### config.mk
export PLATFORM = ihp-sg13g2
export DESIGN_NAME = ray_scheduler
export DESIGN_NICKNAME = d
export VERILOG_FILES = /design/src/rtl/ray_pkg.sv /design/src/rtl/ray_scheduler_pixel_counter.sv /design/src/rtl/ray_scheduler.sv
export SDC_FILE = /design/constraint.sdc
export NUM_CORES = 1
export LEC_CHECK = 0
export BUFFER_PORTS_ARGS = -buffer_cell sg13g2_buf_2
export CORE_ASPECT_RATIO = 0.75
export CORE_MARGIN = 20
export CORE_UTILIZATION = 54
export DETAILED_ROUTE_END_ITERATION = 7
export GPL_ROUTABILITY_DRIVEN = 0
export GPL_TIMING_DRIVEN = 0
export PLACE_DENSITY = 0.88
export SYNTH_ARGS = -nofsm -noshare
export SYNTH_HDL_FRONTEND = slang
export SYNTH_SLANG_ARGS = --single-unit
### constraint.sdc
create_clock -name clk -period 2.58 [get_ports clk]
set_input_delay 0.258 -clock clk [delete_from_list [all_inputs] [get_ports clk]]
set_output_delay 0.258 -clock clk [all_outputs]
set_load 0.02 [all_outputs]
### src/rtl/ray_pkg.sv
// Shared types and constants for the primary-ray scheduler.
// Doubles are carried as opaque 64-bit fields; nothing here does floating-point math.
package ray_pkg;

  localparam int DBL_W = 64;
  localparam int VEC_W = 192;

  // Direction vector field positions: {x, y, z}
  localparam int X_HI = 191;
  localparam int X_LO = 128;
  localparam int Y_HI = 127;
  localparam int Y_LO = 64;
  localparam int Z_HI = 63;
  localparam int Z_LO = 0;

  typedef enum logic [2:0] {
    IDLE  = 3'd0,
    FETCH = 3'd1,
    EVAL  = 3'd2,
    EMIT  = 3'd3,
    DONE  = 3'd4
  } state_t;

endpackage

### src/rtl/ray_scheduler_pixel_counter.sv
// Raster position counter: walks x across a row, then steps y, wrapping after the last pixel.
// last flags the final pixel of the frame.
module pixel_counter #(
  parameter int H_RES = 64,
  parameter int V_RES = 48,
  parameter int X_W   = $clog2(H_RES),
  parameter int Y_W   = $clog2(V_RES)
) (
  input  logic           clk,
  input  logic           rst_n,
  input  logic           clr,
  input  logic           inc,
  output logic [X_W-1:0] x,
  output logic [Y_W-1:0] y,
  output logic           last
);

  logic [X_W-1:0] x_reg;
  logic [Y_W-1:0] y_reg;
  logic           x_end;
  logic           y_end;

  assign x_end = (x_reg == X_W'(H_RES - 1));
  assign y_end = (y_reg == Y_W'(V_RES - 1));

  always_ff @(posedge clk) begin
    if (!rst_n) begin
      x_reg <= '0;
      y_reg <= '0;
    end else if (clr) begin
      x_reg <= '0;
      y_reg <= '0;
    end else if (inc) begin
      if (x_end) begin
        x_reg <= '0;
        // wrapping past the final row returns to the origin for the next frame
        y_reg <= y_end ? '0 : y_reg + Y_W'(1);
      end else begin
        x_reg <= x_reg + X_W'(1);
      end
    end
  end

  assign x    = x_reg;
  assign y    = y_reg;
  assign last = x_end && y_end;

endmodule

### src/rtl/ray_scheduler.sv
// Frame sequencer for the sphere-intersect unit: fetch a direction, hold it for the
// intersect latency, capture the hit bit and hand a pixel record downstream.
module ray_scheduler
  import ray_pkg::*;
#(
  parameter int H_RES     = 64,
  parameter int V_RES     = 48,
  parameter int ISECT_LAT = 0,
  parameter int X_W       = $clog2(H_RES),
  parameter int Y_W       = $clog2(V_RES)
) (
  input  logic             clk,
  input  logic             rst_n,
  input  logic             start,
  input  logic [DBL_W-1:0] rad_in,
  input  logic             dir_valid,
  output logic             dir_ready,
  input  logic [VEC_W-1:0] dir_in,
  output logic [VEC_W-1:0] isect_dir,
  output logic [DBL_W-1:0] isect_rad,
  input  logic             isect_hit,
  output logic             pix_valid,
  input  logic             pix_ready,
  output logic [X_W-1:0]   pix_x,
  output logic [Y_W-1:0]   pix_y,
  output logic             pix_hit,
  output logic             pix_last,
  output logic             busy,
  output logic             done
);

  localparam int CNT_W = (ISECT_LAT > 0) ? $clog2(ISECT_LAT + 1) : 1;

  state_t           state_reg, state_next;
  logic [CNT_W-1:0] wait_reg;
  logic [VEC_W-1:0] dir_reg;
  logic [DBL_W-1:0] rad_reg;
  logic             hit_reg;

  logic start_fire;
  logic dir_fire;
  logic pix_fire;
  logic eval_tick;
  logic capture;
  logic frame_last;

  always_comb begin
    state_next = state_reg;
    dir_ready  = 1'b0;
    pix_valid  = 1'b0;
    busy       = 1'b0;
    done       = 1'b0;
    start_fire = 1'b0;
    dir_fire   = 1'b0;
    pix_fire   = 1'b0;
    eval_tick  = 1'b0;
    capture    = 1'b0;
    case (state_reg)
      IDLE: begin
        if (start) begin
          start_fire = 1'b1;
          state_next = FETCH;
        end
      end
      FETCH: begin
        dir_ready = 1'b1;
        busy      = 1'b1;
        if (dir_valid) begin
          dir_fire   = 1'b1;
          state_next = EVAL;
        end
      end
      EVAL: begin
        busy = 1'b1;
        // the hit bit is only trusted once the latency countdown has expired
        if (wait_reg == '0) begin
          capture    = 1'b1;
          state_next = EMIT;
        end else begin
          eval_tick = 1'b1;
        end
      end
      EMIT: begin
        pix_valid = 1'b1;
        busy      = 1'b1;
        if (pix_ready) begin
          pix_fire   = 1'b1;
          state_next = frame_last ? DONE : FETCH;
        end
      end
      DONE: begin
        done       = 1'b1;
        state_next = IDLE;
      end
      default: state_next = IDLE;
    endcase
  end

  always_ff @(posedge clk) begin
    if (!rst_n) begin
      state_reg <= IDLE;
      wait_reg  <= '0;
      dir_reg   <= '0;
      rad_reg   <= '0;
      hit_reg   <= 1'b0;
    end else begin
      state_reg <= state_next;
      if (start_fire) begin
        rad_reg <= rad_in;
      end
      if (dir_fire) begin
        dir_reg  <= {dir_in[X_HI:X_LO], dir_in[Y_HI:Y_LO], dir_in[Z_HI:Z_LO]};
        wait_reg <= CNT_W'(ISECT_LAT);
      end else if (eval_tick) begin
        wait_reg <= wait_reg - CNT_W'(1);
      end
      if (capture) begin
        hit_reg <= isect_hit;
      end
    end
  end

  pixel_counter #(
    .H_RES (H_RES),
    .V_RES (V_RES),
    .X_W   (X_W),
    .Y_W   (Y_W)
  ) u_pixel_counter (
    .clk   (clk),
    .rst_n (rst_n),
    .clr   (start_fire),
    .inc   (pix_fire),
    .x     (pix_x),
    .y     (pix_y),
    .last  (frame_last)
  );

  assign isect_dir = dir_reg;
  assign isect_rad = rad_reg;
  assign pix_hit   = hit_reg;
  assign pix_last  = frame_last;

endmodule

# Yosys cells after proc, flatten, opt, wreduce, memory -nomap -nowiden
# Index checks and enable logic that the tools add are counted.
# totals
input_bits	262
ff_bits	273
wordCells	50
out_inout_bits	274
# op_classes
n_bitwise	1
reduce_logical	7
n_eq_ne	10
mux	22
addsub	3
# op_table
op	count
3-bit two-way mux	5
1-bit two-way mux	14
6-bit by 1-bit adder with 6-bit output, second input constant	2
6-bit equality test, second input constant	2
6-bit two-way mux	2
3-bit one-hot mux with 4 select lines	1
2-bit inequality test, second input constant	4
3-bit by 2-bit equality test with 1-bit output, second input constant	2
4-bit AND reduction	1
2-bit OR reduction	2
3-bit by 1-bit equality test with 1-bit output, second input constant	1
3-bit equality test, second input constant	1
3-bit logical NOT	1
3-bit OR reduction	1
2-bit AND reduction	1
1-bit logical AND	1
1-bit inverter	1
1-bit subtractor, second input constant	1

# Longest topological paths before layout
# logic_depth
depth_word	5
ltp_mapped	9
depth_no_buf	4

# Cells and area by module
# From an unflattened synthesis, not the netlist that was laid out.
# unflattened
cells_unflattened	1280
area_unflattened_um2	23797.6
# by_module_without_submodules
mod	cells_each	seq_area_each_um2	area_per_inst_um2	instances
ray_scheduler	1213	12786.1	22645.5	1
pixel_counter	67	587.9	1152.1	1

# Worst setup path after synthesis
# No wires, ideal clock.
# synth_path
path_type	reg-to-reg
from	reg u_pixel_counter.x_reg[4] (netlist: u_pixel_counter.x[4])
to	reg state_reg[0]
path_buffers	0
stages_incl_launch_ff	5
setup_time_ps	121
path_slack_ps	1490
required_time_ps	2459
synth_period_minus_slack_ps	1090
t_arrival_ps	969
path_cell_list	dfrbpq_1 > nand3_1 > nor4_2 > and2_1 > o21ai_1
# synth_via
elab_chain_cells	5
# synth_lines
element	line_no	rtl
start, declared	ray_scheduler_pixel_counter.sv:18	logic [X_W-1:0] x_reg;
start signal, assigned	ray_scheduler_pixel_counter.sv:39	x_reg <= x_reg + X_W'(1);
6-bit equality test	ray_scheduler_pixel_counter.sv:23	assign x_end = (x_reg == X_W'(H_RES - 1));
1-bit logical AND	ray_scheduler_pixel_counter.sv:46	assign last = x_end && y_end;
named net pix_last	ray_scheduler.sv:27	output logic pix_last,
3-bit two-way mux	ray_scheduler.sv:88	state_next = frame_last ? DONE : FETCH;
3-bit two-way mux	ray_scheduler.sv:86	if (pix_ready) begin
3-bit one-hot mux with 4 select lines	ray_scheduler.sv:58	case (state_reg)
end signal, assigned	ray_scheduler.sv:107	state_reg <= state_next;
end, declared	ray_scheduler.sv:34	state_t state_reg, state_next;
# The timed path passes the listed nets, and every way through them passes these cells. The select of a mux whose other input is x is not followed.
# A chain may end at the register's enable or synchronous reset.

# Worst setup path in the final report
# layout_path
from	reg state_reg[2]
to	out dir_ready
# layout_via
elab_chain_cells	2
# layout_lines
element	line_no	rtl
3-bit by 1-bit equality test with 1-bit output	ray_scheduler.sv:58	
1-bit two-way mux	ray_scheduler.sv:58	
end, declared	ray_scheduler.sv:17	output logic dir_ready,
# No other way between the ends.

==> results.md <==
* Total CTS buffers at 44
* Combinational share of power at 0.118
* Fmax at 0.462 GHz
* Biggest area consumer among synthesized cells: dfrbpq_1
* Switch Pwr at 2.15 mW
* Synthesized flop and latch total at 273
* Maximum VDD drop at 9110 uV
* 1st-pass router iterations at 5
* Critical Path AT at 1910 ps
* Leakage power at 760 nW
* # clock sinks at 273
* CP bufs+invs at 8
* Top-count cell post-synth: dfrbpq_1
* Clock skew at 5.94 ps
* CTS tree: done
* Reg power frac at 0.542
* Cell Area, Synth at 22200 um^2
* Tap Cells at 0
* Core Rows at 45
* Skew-Pair Late Insertion Delay at 300 ps
* Period utilization at 0.840
* Area share of the largest cell type after synthesis at 0.603
* Routed length on Metal2 at 36300 um
* Largest net degree at the start of global routing at 9
* Metal4 WL at 3900 um
* Number of diodes at 0
* Synth cell count leaders: dfrbpq_1 (273), nand2_1 (198), a21oi_1 (195), o21ai_1 (195), and2_1 (70)
* CORE AREA at 39800 um^2
* CP max FO at 8
* Routed vias at 12037
* R2R setup slack at 540 ps
* Type of the worst setup path: register to output port
* Clock buffer depth at 3
* Post-CTS Setup Bufs at 0
* Metal3 Routed Length at 28300 um
* DR DRC count at 0
* DRT antenna net count at 0
* Post-synth top flop: dfrbpq_1
* Final hold viol count at 0
* Crit-path slowest cell: buf_1
* Critical path depth at 10
* Max-fanout violation count at 0
* Global route overflow at 0
* Nets at 2387
* Detailed placement HPWL at 54000 um
* Initial DRC Count at 850
* Synth area leaders: dfrbpq_1 (60%), a21oi_1 (8.0%), o21ai_1 (8.0%)
* Syn-to-layout area delta at 43.4%
* Max FFs per register at 192
* Pint at 9.16 mW
* Sw frac at 0.190
* Worst hold stages at 3
* Pins over their slew limit at 0
* Crit path cell chain: buf_4 > nand2b_1 > buf_4 > buf_1 > buf_4 > buf_1 > buf_2 > buf_1 > nor2_1 > buf_2
* WL/cell at 32.2 um
* Post-Route WL at 68700 um
* Via density at 5.65
* Worst-margin pin slew at 479 ps
* Worst EP required at 2320 ps
* Antenna violations before repair at 0
* Max Cap Viol at 0
* Die X at 274 um
* Slew HR at 0.809
* Syn avg cell area at 18.9 um^2
* Worst min path class: input port to register
* H-tree depth at 3
* Post-synth cell types at 33
* Setup TNS at 0 ps
* Number of global-route vias before repair at 11958
* Fin crit period at 2170 ps
* CTS Hold Bufs at 0
* Resized cells post-CTS at 0
* Worst Setup Start Kind: register
* Crit-path max cell delay at 240 ps
* Crit. End Element: output port
* Share of post-route cells with drive strength above 1 at 0.311
* Cells after synthesis at 1172
* Height of the die at 215 um
* Yosys warnings at 1
* Worst R2R Path Depth at 12
* PwrDens at 356 nW/um^2
* Share of synthesized area occupied by flip-flops and latches at 0.603
* IO buf count at 534
* WHS at 125 ps
* Clk slew on worst S/H paths at 30 ps
* Clk pwr share at 0.340
* Outcome: finished, final reports clean
* Starting Density at 0.557
* Global-route wire length before repair at 96900 um
* Final setup vio count at 0
* Die area at 59000 um^2
* IO Count at 536
* CTS root buf: buf_8
* RSZ-0062 raised after global routing: false
* CP top delay family: buffers and inverters
* Total Routing Usage GR at 0.146
-- worst paths after layout --
check	startpoint	endpoint
setup / recovery	state_reg[2]	dir_ready
hold / removal	dir_in[158]	isect_dir[158]
setup reg to reg	state_reg[2]	isect_dir[53]
hold reg to reg	wait_reg	wait_reg
-- area by class of cell --
type                       instances  area (um^2)
tie                              273         1980
inverter                           5         29.0
fill                            1516         7970
sequential                       273        13400
clock inverter                     1         5.44
multi-input combinational        785         7470
buffer                           108         1290
clock buffer                      50         2070
timing repair buffer             635         5580
-- cells by family after synthesis --
logic type,share of synthesized area
xor+xnor,0.00524
buf+inv,0.0594
compound gates,0.161
simple gates,0.116
other cells,0.000327
flops,0.603
mux,0.0548
-- per-stage QoR --
step                      setup slack [ps]  instance area, um^2  power [mW]  instances   util
after global placement                1290                29000        7.35       1978  0.729
final                                  414                31800        11.3       2130  0.800
after CTS                              394                31800        11.3       2130  0.800
after detailed placement               592                29700        7.46       2079  0.747
after floorplan                       1490                24100        6.88       1444      -
after global routing                   266                31800        11.6       2130  0.800
-- cell usage in the layout (no fill, tap or decap), types with 6 or more instances in the layout --
master    count
mux2_1       67
nand2_1     198
o21ai_1     195
a21oi_1     195
dfrbpq_1    273
buf_1       139
tiehi       273
buf_2       568
buf_8        29
nor3_1        6
nor2_1       17
buf_4        16
and2_1       70
buf_16       41
-- power groups by stage --
stage / combinational (mW) / sequential (mW) / clock (mW)
2_1_floorplan: 0.593 / 6.29 / 0
3_3_place_gp: 1.19 / 6.16 / 0
3_5_place_dp: 1.29 / 6.17 / 0
4_1_cts: 1.31 / 6.13 / 3.84
5_1_grt: 1.43 / 6.14 / 3.99
6_report: 1.34 / 6.13 / 3.85
-- metal layers --
| metal | GRT usage | vias to the layer above | share of wire |
|---|---|---|---|
| Metal2 | 0.379 | 5669 | 0.53 |
| Metal1 | - | 5851 | - |
| Metal5 | 0.000691 | - | 0.0031 |
| Metal4 | 0.00840 | 23 | 0.057 |
| Metal3 | 0.217 | 494 | 0.41 |
-- worst reg2reg max path, delay by kind of cell (launching register included) --
family | cells | stage delay (ps)
simple gates | 3 | 310
flops | 1 | 160
buf+inv | 8 | 1320
compound gates | 1 | 100
Note: power is estimated with default switching activity, not from simulation.
